<file path="config.mk">
export PLATFORM = asap7
export DESIGN_NAME = divider_xlen
export DESIGN_NICKNAME = d
export VERILOG_FILES = /design/src/rtl/div_pkg.sv /design/src/rtl/div_step.sv /design/src/rtl/divider_xlen.sv
export SDC_FILE = /design/constraint.sdc
export NUM_CORES = 1
export LEC_CHECK = 0
export ABC_AREA = 1
export ABC_CLOCK_PERIOD_IN_PS = 357
export BUFFER_PORTS_ARGS = -buffer_cell BUFx2_ASAP7_75t_R
export CAP_MARGIN = 20
export CORE_MARGIN = 1
export CORE_UTILIZATION = 25
export CORNER = BC
export CTS_CLUSTER_DIAMETER = 5
export DETAILED_ROUTE_END_ITERATION = 7
export GPL_TIMING_DRIVEN = 0
export SETUP_SLACK_MARGIN = 2.0
export SYNTH_ARGS = -nofsm -noshare
export SYNTH_HDL_FRONTEND = slang
export SYNTH_SLANG_ARGS = --single-unit
</file>
<file path="constraint.sdc">
# times in ps, capacitances in fF
create_clock -name clk -period 357 [get_ports clk]
set_input_delay 71.4 -clock clk [delete_from_list [all_inputs] [get_ports clk]]
set_output_delay 71.4 -clock clk [all_outputs]
set_load 2 [all_outputs]
</file>
<file path="src/rtl/div_pkg.sv">
// Shared definitions for the iterative XLEN divider: FSM states, opcodes and
// the parameter legality rule used at elaboration.
package div_pkg;

  typedef enum logic [1:0] {
    S_IDLE = 2'd0,
    S_ITER = 2'd1,
    S_FIX  = 2'd2,
    S_DONE = 2'd3
  } div_state_e;

  localparam logic [1:0] OPC_DIV  = 2'd0;
  localparam logic [1:0] OPC_DIVU = 2'd1;
  localparam logic [1:0] OPC_REM  = 2'd2;
  localparam logic [1:0] OPC_REMU = 2'd3;

  function automatic bit div_params_legal(int unsigned xlen, int unsigned unroll);
    return ((xlen == 32) || (xlen == 64)) &&
           ((unroll == 1) || (unroll == 2) || (unroll == 4)) &&
           ((xlen % unroll) == 0);
  endfunction

endpackage

</file>
<file path="src/rtl/div_step.sv">
// One restoring-division step: shift in the next dividend bit, subtract the
// divisor when it fits, and shift the resulting quotient bit in.
module div_step #(
  parameter int unsigned XLEN = 32
) (
  input  logic [XLEN:0]   rem_in,
  input  logic [XLEN-1:0] quo_in,
  input  logic [XLEN-1:0] divisor,
  output logic [XLEN:0]   rem_out,
  output logic [XLEN-1:0] quo_out
);

  logic [XLEN+1:0] shifted;
  logic [XLEN+1:0] diff;
  logic            ge;

  always_comb begin
    shifted = {rem_in, quo_in[XLEN-1]};
    diff    = shifted - {2'b00, divisor};
    ge      = shifted >= {2'b00, divisor};
    rem_out = ge ? (XLEN+1)'(diff) : (XLEN+1)'(shifted);
    quo_out = {quo_in[XLEN-2:0], ge};
  end

endmodule

</file>
<file path="src/rtl/divider_xlen.sv">
// Multi-cycle restoring divider for DIV/DIVU/REM/REMU with divide-by-zero and
// overflow bypass and a one-entry result cache for the companion opcode.
module divider_xlen
  import div_pkg::*;
#(
  parameter int unsigned XLEN   = 32,
  parameter int unsigned UNROLL = 1
) (
  input  logic            clk,
  input  logic            reset,
  input  logic            dec_start_div,
  input  logic [1:0]      dec_div_opc,
  input  logic [XLEN-1:0] dec_src1,
  input  logic [XLEN-1:0] dec_src2,
  input  logic [4:0]      dec_rs1,
  input  logic [4:0]      dec_rs2,
  input  logic            wrb_restart,
  output logic            div_busy,
  output logic            div_ready,
  output logic [XLEN-1:0] div_result
);

  localparam int unsigned ITERS = XLEN / UNROLL;
  localparam int unsigned CW    = $clog2(ITERS);

  if (!div_params_legal(XLEN, UNROLL)) begin : g_bad_params
    $error("divider_xlen: illegal XLEN/UNROLL combination");
  end

  div_state_e      state;
  logic [1:0]      opc_q;
  logic [4:0]      rs1_q, rs2_q;
  logic            cache_valid;
  logic            neg_q, neg_r;
  logic [XLEN-1:0] divisor_q;
  logic [XLEN:0]   rem_q;
  logic [XLEN-1:0] quo_q;
  logic [CW-1:0]   cnt;
  logic [XLEN-1:0] res_quot, res_rem;

  logic [XLEN:0]   rem_chain [UNROLL+1];
  logic [XLEN-1:0] quo_chain [UNROLL+1];

  assign rem_chain[0] = rem_q;
  assign quo_chain[0] = quo_q;

  for (genvar i = 0; i < UNROLL; i++) begin : g_chain
    div_step #(.XLEN(XLEN)) u_step (
      .rem_in  (rem_chain[i]),
      .quo_in  (quo_chain[i]),
      .divisor (divisor_q),
      .rem_out (rem_chain[i+1]),
      .quo_out (quo_chain[i+1])
    );
  end

  logic            is_signed, src1_neg, src2_neg;
  logic            div_zero, overflow, hit;
  logic [XLEN-1:0] most_neg, abs1, abs2, quo_fix, rem_fix;

  // Operand classification; hit requires the same sign-ness so only Q<->R swaps.
  assign is_signed = ~dec_div_opc[0];
  assign src1_neg  = is_signed & dec_src1[XLEN-1];
  assign src2_neg  = is_signed & dec_src2[XLEN-1];
  assign most_neg  = {1'b1, {(XLEN-1){1'b0}}};
  assign div_zero  = (dec_src2 == '0);
  assign overflow  = is_signed & (dec_src1 == most_neg) & (&dec_src2);
  assign hit       = (state == S_DONE) & cache_valid & (dec_rs1 == rs1_q) &
                     (dec_rs2 == rs2_q) & (dec_div_opc[0] == opc_q[0]);
  assign abs1      = src1_neg ? -dec_src1 : dec_src1;
  assign abs2      = src2_neg ? -dec_src2 : dec_src2;
  assign quo_fix   = neg_q ? -quo_q : quo_q;
  assign rem_fix   = neg_r ? -rem_q[XLEN-1:0] : rem_q[XLEN-1:0];

  always_ff @(posedge clk) begin
    if (reset) begin
      state       <= S_IDLE;
      opc_q       <= '0;
      rs1_q       <= '0;
      rs2_q       <= '0;
      cache_valid <= 1'b0;
      neg_q       <= 1'b0;
      neg_r       <= 1'b0;
      divisor_q   <= '0;
      rem_q       <= '0;
      quo_q       <= '0;
      cnt         <= '0;
      res_quot    <= '0;
      res_rem     <= '0;
      div_busy    <= 1'b0;
      div_ready   <= 1'b0;
      div_result  <= '0;
    end else if (wrb_restart) begin
      state       <= S_IDLE;
      cache_valid <= 1'b0;
      div_busy    <= 1'b0;
      div_ready   <= 1'b0;
    end else begin
      case (state)
        S_IDLE, S_DONE: begin
          if (dec_start_div) begin
            opc_q <= dec_div_opc;
            if (hit) begin
              div_result <= dec_div_opc[1] ? res_rem : res_quot;
            end else begin
              rs1_q <= dec_rs1;
              rs2_q <= dec_rs2;
              if (div_zero || overflow) begin
                res_quot    <= div_zero ? '1 : dec_src1;
                res_rem     <= div_zero ? dec_src1 : '0;
                div_result  <= dec_div_opc[1] ? (div_zero ? dec_src1 : '0)
                                              : (div_zero ? '1 : dec_src1);
                cache_valid <= 1'b1;
                state       <= S_DONE;
                div_busy    <= 1'b0;
                div_ready   <= 1'b1;
              end else begin
                quo_q     <= abs1;
                rem_q     <= '0;
                divisor_q <= abs2;
                neg_q     <= src1_neg ^ src2_neg;
                neg_r     <= src1_neg;
                cnt       <= '0;
                state     <= S_ITER;
                div_busy  <= 1'b1;
                div_ready <= 1'b0;
              end
            end
          end else if (state == S_DONE) begin
            state     <= S_IDLE;
            div_ready <= 1'b0;
          end
        end
        S_ITER: begin
          rem_q <= rem_chain[UNROLL];
          quo_q <= quo_chain[UNROLL];
          cnt   <= cnt + CW'(1);
          if (cnt == CW'(ITERS - 1)) state <= S_FIX;
        end
        S_FIX: begin
          res_quot    <= quo_fix;
          res_rem     <= rem_fix;
          div_result  <= opc_q[1] ? rem_fix : quo_fix;
          cache_valid <= 1'b1;
          state       <= S_DONE;
          div_busy    <= 1'b0;
          div_ready   <= 1'b1;
        end
        default: state <= S_IDLE;
      endcase
    end
  end

endmodule

</file>
## Word-level counts from Yosys, hierarchy flattened

Cells that the tools add are included.

| cells by class | value |
|---|---|
| bitwise operators | 13 |
| magnitude comparators | 1 |
| reductions and logical operators | 18 |
| mux-type cells | 53 |
| add/subtract/negate cells | 6 |
| equality and inequality tests | 16 |

Operator list:

| operator | count |
|---|---|
| 32-bit two-way mux | 21 |
| 32-bit case mux with 2 select lines | 4 |
| 33-bit two-way mux | 4 |
| 32-bit negation | 4 |
| 33-bit case mux with 2 select lines | 1 |
| 34-bit by 32-bit greater-or-equal comparator with 1-bit output | 1 |
| 33-bit by 32-bit subtractor with 33-bit output | 1 |
| 32-bit == test (second input constant) | 1 |
| 32-bit zero test | 1 |
| 32-bit AND reduction | 1 |
| 5-bit two-way mux | 3 |
| 5-bit AND reduction | 3 |
| 3-bit AND reduction | 4 |
| 4-bit AND reduction | 3 |
| 5-bit == test | 2 |
| 1-bit two-way mux | 10 |
| 2-bit two-way mux | 5 |
| 2-bit != test (second input constant) | 5 |
| 5-bit case mux with 2 select lines | 1 |
| 3-bit != test (second input constant) | 3 |
| 1-bit bitwise AND | 8 |
| 1-bit case mux with 2 select lines | 3 |
| 2-bit case mux with 3 select lines | 1 |
| 5-bit by 1-bit adder with 5-bit output (second input constant) | 1 |
| other kinds (10) | 16 |

| word-level totals | value |
|---|---|
| output and inout port bits | 34 |
| bits of input ports | 80 |
| word-level logic and storage cells | 123 |
| register bits | 217 |

## Longest topological paths before layout

Gate-level depths: netlist (run 1).

| logic depth | value |
|---|---|
| word-level depth | 8 |
| mapped depth | 15 |
| gate-level depth less buffers | 14 |

## Hierarchy

A second synthesis (run 1) with hierarchy kept.

| unflattened totals | value |
|---|---|
| cell total of the unflattened synthesis | 3037 |
| area, all modules | 329.960 µm² |

By module, submodules not included:

| module | area an instance (µm²) | times used | seq. area each (µm²) | cells an instance |
|---|---|---|---|---|
| divider_xlen | 271.815 | 1 | 63.277 | 2474 |
| div_step | 58.145 | 1 | 0.000 | 563 |

## Least setup slack after synthesis (run 1)

No wires, ideal clock.

| path | value |
|---|---|
| path kind | in2reg |
| start | in dec_src1[5] |
| end | reg res_rem[18] |
| library setup time | 15.3 ps |
| data required time | 341.7 ps |
| stages | 13 |
| data arrival time | 295.0 ps |
| buffers on the path | 3 |
| setup slack | 46.8 ps |
| path through | BUFx4f > NOR2x1 > NAND2x1 > NOR3x2 > NAND3x1 > NOR3x1 > NOR2x2 > AOI21x1 > NAND2x2 > BUFx6f > BUFx6f > NOR3x1 > NOR2x1 |

| between the ends | value |
|---|---|
| longest elaborated chain between the ends | 6 |

Ends and longest elaborated chain:

| element | RTL line | source |
|---|---|---|
| from (decl) | divider_xlen.sv:13 | `input logic [XLEN-1:0] dec_src1,` |
| 32-bit == test | divider_xlen.sv:67 | `assign overflow = is_signed & (dec_src1 == most_neg) & (&dec_src2);` |
| 1-bit bitwise AND (2 in series) | divider_xlen.sv:67 |  |
| 1-bit logical OR | divider_xlen.sv:108 | `if (div_zero \|\| overflow) begin` |
| 2-bit != test (no line) | - |  |
| 5-bit AND reduction (no line) | - |  |
| to (signal assigned) | divider_xlen.sv:110 | `res_rem <= div_zero ? dec_src1 : '0;` |
| to (signal assigned) | divider_xlen.sv:142 | `res_rem <= rem_fix;` |
| to (decl) | divider_xlen.sv:39 | `logic [XLEN-1:0] res_quot, res_rem;` |

Every way passes these cells.
A chain may end at the register's enable or synchronous reset.

## Worst setup path after layout (run 1)

| path | value |
|---|---|
| start | reg state[0] |
| end | reg res_rem[27] |

| between the ends | value |
|---|---|
| longest elaborated chain between the ends | 7 |
| elaborated cells on any way between the ends | 14 |
| classes of those cells | 5 x eq/ne; 1 x mux; 4 x bitwise; 4 x reduce/logical |

Ends and longest elaborated chain:

| element | RTL line | source |
|---|---|---|
| from (decl) | divider_xlen.sv:30 | `div_state_e state;` |
| from (signal assigned) | divider_xlen.sv:77 | `state <= S_IDLE;` |
| from (signal assigned) | divider_xlen.sv:94 | `state <= S_IDLE;` |
| from (signal assigned) | divider_xlen.sv:114 | `state <= S_DONE;` |
| 2-bit == test | divider_xlen.sv:68, divider_xlen.sv:99 |  |
| 1-bit bitwise AND (3 in series) | divider_xlen.sv:68 | `assign hit = (state == S_DONE) & cache_valid & (dec_rs1 == rs1_q) &` |
| 1-bit bitwise AND | divider_xlen.sv:69 | `(dec_rs2 == rs2_q) & (dec_div_opc[0] == opc_q[0]);` |
| 2-bit != test (no line) | - |  |
| 5-bit AND reduction (no line) | - |  |

Parallel ways exist; a longest one is shown, timed or not.

==> results of run 1 <==
## through the flow
step | worst slack, ps | hold slack, ps | cells
floorplan | 46.75 | 35.12 | 2684
global placement | -32.76 | 36.09 | 3114
detailed placement | -34.30 | 36.27 | 3114
CTS | 24.32 | 6.085 | 3195
global route | 9.394 | 9.642 | 3195
finish | 17.38 | 13.22 | 3195
## final cells by class
cell class | count | area share, %
Sequential cell | 217 | 18.70
Tap cell | 321 | 2.766
Clock inverter | 21 | 0.8831
Multi-Input combinational cell | 1985 | 62.10
Timing Repair Buffer | 109 | 2.348
Inverter | 315 | 4.097
Clock buffer | 60 | 5.126
Buffer | 167 | 3.985
## worst register-to-register path, stage by stage, from the launching register on
cell	delay, ps
DFFHQNx1	45
INVx1	13
BUFx3	25
NOR2x2	23
NOR2x2	16
INVx1	13
OR2x2	22
AND2x2	17
NAND2x1	15
AOI21x1	28
NAND2x2	32
BUFx6f	25
BUFx12f	23
NOR3x1	18
NOR2x1	10
## sequential cells by signal, indices dropped and copies added, names as in the netlist
signal and count:
rs1_q 5, cache_valid 1, cnt 5, rs2_q 5
res_rem 32, opc_q 2, div_ready 1, neg_r 1
neg_q 1, rem_q 33, res_quot 32, state 2
div_result 32, divisor_q 32, quo_q 32, div_busy 1
## cells in the mapped netlist, drive strengths merged (3+ instances only)
cell,n
OAI22,4
OR2,20
AND3,70
OAI21,206
AND2,70
AOI21,264
DFFHQN,217
INV,315
AO21,239
OR5,8
NAND2,292
OA211,22
OA22,3
OA21,148
AOI211,14
XNOR2,42
XOR2,109
OR3,9
AO22,5
NOR2,357
MAJ,7
NAND3,41
AND4,19
BUF,167
NOR3,26
OR4,5
## layer usage
layer  part of all wire [%]  global-route usage, %  vias to the layer above
M1                        -                      -                     9097
M2                       39                  20.07                    13580
M3                       46                  16.82                     1511
M4                       11                  3.135                      194
M5                      3.6                  2.018                        6
M6                     0.20                      0                        0
M7                        0                      0                        -
## logic make-up after synthesis
family | Yosys count
buffers and inverters | 482
AO/OA/AOI/OAI | 908
adder cells (fa/ha/maj) | 8
AND/OR/NAND/NOR | 918
flip-flops | 217
XOR/XNOR | 151
## how the worst min path moves through the flow
stage                                   startpoint                    endpoint  slack, ps  depth (start not counted)
final                                 dec_src2[31]  divisor_q[31]$_SDFFE_PP0P_         13                          3
after global routing                  dec_src2[31]  divisor_q[31]$_SDFFE_PP0P_         10                          3
after CTS                             dec_src2[31]  divisor_q[31]$_SDFFE_PP0P_          6                          3
after floorplan            res_rem[0]$_SDFFE_PP0P_     res_rem[0]$_SDFFE_PP0P_         35                          1
after detailed placement  res_rem[10]$_SDFFE_PP0P_    res_rem[10]$_SDFFE_PP0P_         36                          1
after global placement     res_rem[0]$_SDFFE_PP0P_     res_rem[0]$_SDFFE_PP0P_         36                          1
## power by group
| part | leakage [nW] | total (mW) | internal, mW | switching, mW |
|---|---|---|---|---|
| Combinational | 174 | 1.04 | 0.411 | 0.625 |
| Clock | 19.2 | 2.06 | 1.43 | 0.630 |
| Sequential | 35.5 | 1.03 | 0.987 | 0.0458 |
| Total | 229 | 4.13 | 2.83 | 1.30 |
==> metrics.txt, run 1 <==
status complete, no violations; Iter 0 DRT Violations 478; Routed WL 9.867 mm; CP cell instances INVx1 > BUFx3 > NOR2x2 > NOR2x2 > INVx1 > OR2x2 > AND2x2 > NAND2x1 > AOI21x1 > NAND2x2 > BUFx6f > BUFx12f > NOR3x1 > NOR2x1; CP Launch Type register; delay-heaviest family, CP simple AND/OR/NAND/NOR gates; worst slew pin tran 82.71 ps; Detail Route M4 WL 1.116 mm; Layout area overhead 12.52%; crit path DAT 402 ps; routability cong. 0.6636; Clock Latency Late Sink 77 ps; Achievable Freq 2.945 GHz; H-tree depth 2; antenna viol nets, final 0; Vias per Instance 7.634; core area 1196 um^2; gr ovfl total 0; yosys warns 1; mean post-synth cell area 0.1121 um^2; Final Total Pwr 4.127 mW; Mapped Nets 2765; cell row count 128; most common cell after layout, fill and taps aside NOR2x1; post_cts resized 0; multi-input logic area 210.2 um^2; number of diodes 0; count of pins over their slew limit 0; layout net count 2920; # Max-Cap Violations 0; Compound-Gate Fraction of Synth Area 32.55%; I/O Pins 114; # fillers 5604; drt pass-1 iters 4; M2 wire length 3.818 mm; unrepaired setup endpoints after global routing no; Synth top area share 21.04%; synthesized-area fraction occupied by adder cells 0.3732%; hold crit path type in2reg; top area cells in the synthesized netlist DFFHQNx1, AOI21x1, NOR2x1; Post-CTS Repair Setup Buffers 0; final setup vio count 0; reg2reg end res_rem[27]$_SDFFE_PP0P_; worst-path fanout max 10; Vias 24.39k; Clock Pin Slew Worst Setup and Hold Paths 8 ps; r2r worst-path depth 14; Die Ht 36.69 um; Req. time, crit path 420 ps; launch point of the worst reg-to-reg path state[0]$_SDFFE_PP0P_; Crit path depth 14; setup_tns 0 ps; post-synthesis sequential area ratio 21.04%; PortBufs 109; Final period util 95.13%; largest family of logic cells by synthesized area compound AO/OA/AOI/OAI gates; gr usage total 8.627%; R2R setup slack 17 ps; clock skew 10.58 ps; TritonCTS Buffers 44; maximum vdd drop 5.951 mV; final non-filler cell area 338.4 um^2; leakage power 228.7 nW; share of flip-flops with an asynchronous set or reset 0%; CTS Root Cell BUFx8; Post-Route Utilization 28.29%; fin crit period 339.6 ps; CP Buf/Inv Count 5; cells after synthesis 2684; CP Class reg2reg; CTS Buffer Depth 3; Synth Flop Type DFFHQNx1; M3 wire length 4.554 mm; commonest non-fill, non-tap cells in the layout NOR2x1, INVx1, NAND2x1; dpl cell area 318.1 um^2; post-synth cell types 42; Initial Util 25.15%; CP max-delay cell DFFHQNx1; largest net degree at the start of global routing 13; mapped cell area 300.8 um^2; Critical Path End res_rem[27]$_SDFFE_PP0P_; share of cells above drive strength 1 27.66%; Cell Pwr Density 12190 nW/um^2; die width 36.69 um; XOR/XNOR Fraction of Synth Area 8.051%; number of global-route vias before repair 20.87k; DR WL/cell 3.088 um; die area 1346 um^2; Sink Count 217; Crit. Startpoint state[0]$_SDFFE_PP0P_; max_slew headroom 74.15%; crit end category register; simple-gate share of the synthesized area 28.90%; CTS tree built; storage element area 63.28 um^2; DPL Wire Length 8.254 mm; first-pass GRT wire length 13.89 mm; crit-path max cell delay 45 ps; DRC Markers 0; Synth area leader DFFHQNx1; hold-fix buffer count after cts 0; synthesized flop and latch total 217; final hold vios 0
(Power assumes the default switching activity.)
==> run 2: changes to the inputs <==
--- a/config.mk
+++ b/config.mk
@@ -14,7 +14,7 @@
 export CORNER = BC
 export CTS_CLUSTER_DIAMETER = 5
 export DETAILED_ROUTE_END_ITERATION = 7
-export GPL_TIMING_DRIVEN = 0
+export GPL_TIMING_DRIVEN = 1
 export SETUP_SLACK_MARGIN = 2.0
 export SYNTH_ARGS = -nofsm -noshare
 export SYNTH_HDL_FRONTEND = slang
==> metrics.txt, run 2 (synthesized netlist as in run 1, its figures left out) <==
layout net count 2851 (-2.4%); post_cts resized 0 (unchanged); storage element area 63.28 um^2 (unchanged); register share of total power 25.4% (+0.4 points); die area 1346 um^2 (unchanged); M3 wire length 4.228 mm (-7.2%); routability cong. 0.6059 (-8.7%); leakage power 226.5 nW (-0.94%); Clock Pin Slew Worst Setup and Hold Paths 9 ps (about the same); Req. time, crit path 413 ps (-7 ps); Hold WS 14.77 ps (+1.548 ps); cell row count 128 (unchanged); sw frac 31.67% (+0.15 points); DPL Wire Length 6.931 mm (-16%); hold-fix buffer count after cts 0 (unchanged); Final period util 90.54% (-4.6 points); DR WL/cell 2.805 um (-9.2%); Gate power share 24.8% (-0.3 points); Vias per Instance 7.419 (-2.8%); Initial Util 25.15% (unchanged); Sink Count 217 (unchanged); clock skew 9.135 ps (-1.441 ps); unrepaired setup endpoints after global routing no; crit end category register; DR top layer M5; gr usage total 7.717% (-0.91 points); CP Class reg2reg; commonest non-fill, non-tap cells in the layout NOR2x1, INVx1, NAND2x1; # fillers 5576 (-0.50%); largest net degree at the start of global routing 87 (+74); Detail Route M4 WL 854 um (-23%); Vias 23.19k (-4.9%); max reg flops 33 (unchanged); count of pins over their slew limit 0 (unchanged); Clock Latency Late Sink 75 ps (-2 ps); Largest Register rem_q; multi-input logic area 210.2 um^2 (about the same); final hold vios 0 (unchanged); first-pass GRT wire length 12.73 mm (-8.3%); gr ovfl total 0 (unchanged); internal cell power 2.789 mW (-1.3%); CP Launch Type register; DRC Markers 0 (unchanged); Cell Pwr Density 12150 nW/um^2 (-0.32%); CTS tree built; Iter 0 DRT Violations 384 (-20%); M2 wire length 3.424 mm (-10%); antenna viol nets, final 0 (unchanged); crit path DAT 379 ps (-24 ps); Net Sw Power 1.293 mW (-0.60%); Post-CTS Repair Setup Buffers 0 (unchanged); die width 36.69 um (unchanged); worst-path fanout max 23 (+13); setup_tns 0 ps (unchanged); status complete, no violations; I/O Pins 114 (unchanged); share of cells above drive strength 1 25.99% (-1.7 points); Clk pwr share 49.8% (about the same); CTS Buffer Depth 3 (unchanged); Routed WL 8.767 mm (-11%); core area 1196 um^2 (unchanged); PortBufs 113 (+3.7%); worst slew pin tran 220.8 ps (+138.1 ps); number of diodes 0 (unchanged); fin crit period 323.2 ps (-16.41 ps); hold crit path type in2reg; number of global-route vias before repair 20.71k (-0.78%); drt pass-1 iters 5 (+1); max_slew headroom 31.01% (-43 points); # Max-Cap Violations 0 (unchanged); Achievable Freq 3.094 GHz (+5.1%); maximum vdd drop 6.125 mV (+2.9%); most common cell after layout, fill and taps aside NOR2x1; Die Ht 36.69 um (unchanged); Post-Route Utilization 28.08% (-0.21 points); Layout area overhead 11.66%; final setup vio count 0 (unchanged); H-tree depth 2 (unchanged); CTS Root Cell BUFx8; TritonCTS Buffers 43 (-2.3%)
run 2: cell count changes in the layout (fill, tap and decap cells not counted), moves of 3 or more:
cell          change
BUFx3            +67
BUFx6f           +12
BUFx2           -143
CKINVDCx5p33      +3
BUFx4f            +3
CKINVDCx6p67      +3
BUFx12            -3
INVx3             -3
run 2: critical path: stages, from the launching register on:
cell and delay (ps):
DFFHQNx1 69, FAx1 46, NAND3x1 32, AOI21x1 19, OAI21x1 18, AOI21x1 12
NOR2x2 12, BUFx3 36, NOR2x1 20, NAND2x1 12, NAND2x1 8, AOI21x1 9
run 2: power by group through the flow:
stage	registers (mW)	logic [mW]	clock network (mW)
after global routing	1.04	1.05	2.09
after CTS	1.04	1.01	2.05
final	1.04	1.01	2.03
after global placement	1.06	1.00	0
after floorplan	1.05	0.866	0
after detailed placement	1.06	1.01	0
run 2: cell type report:
type / instances / area share, %
Multi-Input combinational cell: 1985 / 62.59
Sequential cell: 217 / 18.84
Timing Repair Buffer: 208 / 5.331
Clock buffer: 59 / 5.066
Inverter: 315 / 4.141
Tap cell: 321 / 2.787
Clock inverter: 21 / 1.246
run 2: metrics by stage:
stage | setup WS, ps | power [mW] | instance area (um^2) | cells
3_3_place_gp | 15.81 | 2.060 | 314.7 | 3046
3_5_place_dp | 10.82 | 2.064 | 314.7 | 3046
2_1_floorplan | 46.75 | 1.914 | 300.8 | 2684
6_report | 33.79 | 4.083 | 335.9 | 3126
5_1_grt | 19.12 | 4.182 | 335.9 | 3126
4_1_cts | 37.82 | 4.090 | 335.9 | 3126
run 2: final timing paths:
kind	startpoint	endpoint	slack [ps]	cells after the start
setup reg to reg	rem_q[0]$_SDFFE_PP0P_	rem_q[29]$_SDFFE_PP0P_	34	11
hold reg to reg	res_rem[6]$_SDFFE_PP0P_	res_rem[6]$_SDFFE_PP0P_	36	1
hold / removal	dec_src2[31]	divisor_q[31]$_SDFFE_PP0P_	15	3
setup / recovery	rem_q[0]$_SDFFE_PP0P_	rem_q[29]$_SDFFE_PP0P_	34	11
run 2: routing by layer:
metal / vias up / GRT usage (%)
M7: - / 0
M1: 8957 / -
M4: 161 / 2.425
M6: 0 / 0
M2: 12890 / 17.78
M3: 1187 / 15.67
M5: 0 / 1.559
==> run 3: changes to the inputs <==
--- a/config.mk
+++ b/config.mk
@@ -9,12 +9,13 @@
 export ABC_CLOCK_PERIOD_IN_PS = 357
 export BUFFER_PORTS_ARGS = -buffer_cell BUFx2_ASAP7_75t_R
 export CAP_MARGIN = 20
-export CORE_MARGIN = 1
+export CORE_MARGIN = 1.5
 export CORE_UTILIZATION = 25
 export CORNER = BC
 export CTS_CLUSTER_DIAMETER = 5
 export DETAILED_ROUTE_END_ITERATION = 7
 export GPL_TIMING_DRIVEN = 1
+export MAX_ROUTING_LAYER = M5
 export SETUP_SLACK_MARGIN = 2.0
 export SYNTH_ARGS = -nofsm -noshare
 export SYNTH_HDL_FRONTEND = slang
==> metrics.txt, run 3 (synthesized netlist as in run 1, its figures left out) <==
drt pass-1 iters 4 (-1); non-filler cells, final 3134 (+0.26%); count of pins over their slew limit 0 (unchanged); cell row count 128 (unchanged); core area 1198 um^2 (+0.16%); Routed WL 8.608 mm (-1.8%); unrepaired setup endpoints after global routing no; die width 37.69 um (+2.7%); CP Launch Type register; Clock Latency Late Sink 77 ps (+2 ps); Vias 23.10k (-0.42%); M2 wire length 3.640 mm (+6.3%); status complete, no violations; DRC Markers 0 (unchanged); final hold vios 0 (unchanged); CTS Buffer Depth 3 (unchanged); first-pass GRT wire length 12.57 mm (-1.3%); cell mode on critical path AOI21x1; post_cts resized 0 (unchanged); sw frac 30.83% (-0.84 points); Hold WS 11.24 ps (-3.527 ps); internal cell power 2.968 mW (+6.4%); leakage power 230.1 nW (+1.6%); setup_tns 0 ps (unchanged); CP cell instances FAx1 > NAND3x1 > AOI21x1 > OAI21x1 > AOI21x1 > NOR2x2 > BUFx6f > OA21x2 > NAND2x1 > AOI21x1; multi-input logic area 210.2 um^2 (unchanged); DPL Wire Length 6.890 mm (-0.59%); Initial Util 25.11% (-0.039 points); layout net count 2855 (+0.14%); gr ovfl total 0 (unchanged); commonest non-fill, non-tap cells in the layout NOR2x1, INVx1, NAND2x1; hold crit path type in2reg; R2R setup slack 35 ps (about the same); Gate power share 23.3% (-1.5 points); worst-path fanout max 28 (+22%); Detail Route M4 WL 829 um (-2.9%); number of diodes 0 (unchanged); maximum vdd drop 6.077 mV (-0.78%); gr usage total 9.251% (+1.5 points); Cell Pwr Density 12730 nW/um^2 (+4.7%); H-tree depth 2 (unchanged); Achievable Freq 3.108 GHz (+0.45%); die area 1420 um^2 (+5.5%); number of global-route vias before repair 20.11k (-2.9%); largest net degree at the start of global routing 78 (-10%); Vias per Instance 7.369 (-0.67%); Iter 0 DRT Violations 343 (-11%); Post-CTS Repair Setup Buffers 0 (unchanged); CP Class reg2reg; clock skew 10.65 ps (+1.518 ps); PortBufs 113 (unchanged); max reg flops 33 (unchanged); Layout area overhead 12.10%; Clock Pin Slew Worst Setup and Hold Paths 9 ps (about the same); CP Buf/Inv Count 1 (unchanged); Sink Count 217 (unchanged); crit-path max cell delay 70 ps (about the same); most common cell after layout, fill and taps aside NOR2x1; share of cells above drive strength 1 26.20% (+0.21 points); antenna viol nets, final 0 (unchanged); max_slew headroom 17.72% (-13 points); DR WL/cell 2.747 um (-2.1%); fin crit period 321.8 ps (-1.435 ps); Die Ht 37.69 um (+2.7%); worst slew pin tran 263.3 ps (+42.52 ps); Largest Register rem_q; Clk pwr share 52.4% (+2.6 points); crit end category register; storage element area 63.28 um^2 (unchanged); delay-heaviest family, CP compound AO/OA/AOI/OAI gates; register share of total power 24.3% (-1.1 points); CTS Root Cell BUFx8; M3 wire length 3.909 mm (-7.5%); final setup vio count 0 (unchanged); CP max-delay cell DFFHQNx1; Inst Count DP 3046 (unchanged); Final period util 90.13% (-0.40 points); I/O Pins 114 (unchanged); Req. time, crit path 418 ps (+5 ps); TritonCTS Buffers 47 (+9.3%); hold-fix buffer count after cts 0 (unchanged); routability cong. 0.6733 (+11%); crit path DAT 383 ps (+4 ps); Net Sw Power 1.323 mW (+2.3%); # fillers 5412 (-2.9%); # Max-Cap Violations 0 (unchanged); CTS tree built
## run 3: cell types whose count changed in the layout (fill, tap and decap cells not counted), moves of 3 or more
cell          delta
BUFx16f          +4
BUFx3            -5
BUFx6f           +5
CKINVDCx5p33     -4
CKINVDCx6p67     -3
INVx3            +3
INVx5            +4
## run 3: cell type report
| cell class | count | area share (%) |
|---|---|---|
| Tap cell | 321 | 2.776 |
| Clock buffer | 65 | 5.647 |
| Sequential cell | 217 | 18.77 |
| Clock inverter | 23 | 0.9426 |
| Timing Repair Buffer | 208 | 5.396 |
| Multi-Input combinational cell | 1985 | 62.35 |
| Inverter | 315 | 4.125 |
## run 3: tightest hold or removal path, delay by kind of cell
family                 cells  cell delay (ps)
buffers and inverters      1               13
AO/OA/AOI/OAI              2               12
## run 3: routing by layer
layer,vias up,share of wire (%),track usage (%)
M7,-,0,-
M5,0,2.7,1.313
M6,0,0,-
M4,166,9.6,2.167
M1,8969,-,-
M3,1157,45,13.50
M2,12800,42,17.67
## run 3: metrics by stage
step	instance area [um^2]	power, mW	setup slack, ps	util, %
after floorplan	300.8	1.914	46.75	-
after global placement	315.0	2.055	16.48	26.29
after detailed placement	315.0	2.057	12.97	26.29
after CTS	337.2	4.301	40.26	28.14
after global routing	337.2	4.395	27.51	28.14
final	337.2	4.291	35.22	28.14
## run 3: power by group through the flow
stage	Combinational [mW]	Sequential (mW)	Clock (mW)
5_1_grt	1.04	1.04	2.31
4_1_cts	0.998	1.04	2.26
3_5_place_dp	0.996	1.06	0
3_3_place_gp	0.994	1.06	0
6_report	1.00	1.04	2.25
2_1_floorplan	0.866	1.05	0
## run 3: worst paths after layout
path / from / end / depth (start not counted)
setup / recovery: rem_q[0]$_SDFFE_PP0P_ / rem_q[1]$_SDFFE_PP0P_ / 10
hold / removal: dec_src2[31] / divisor_q[31]$_SDFFE_PP0P_ / 3
setup reg to reg: rem_q[0]$_SDFFE_PP0P_ / rem_q[1]$_SDFFE_PP0P_ / 10
hold reg to reg: res_rem[1]$_SDFFE_PP0P_ / res_rem[1]$_SDFFE_PP0P_ / 1
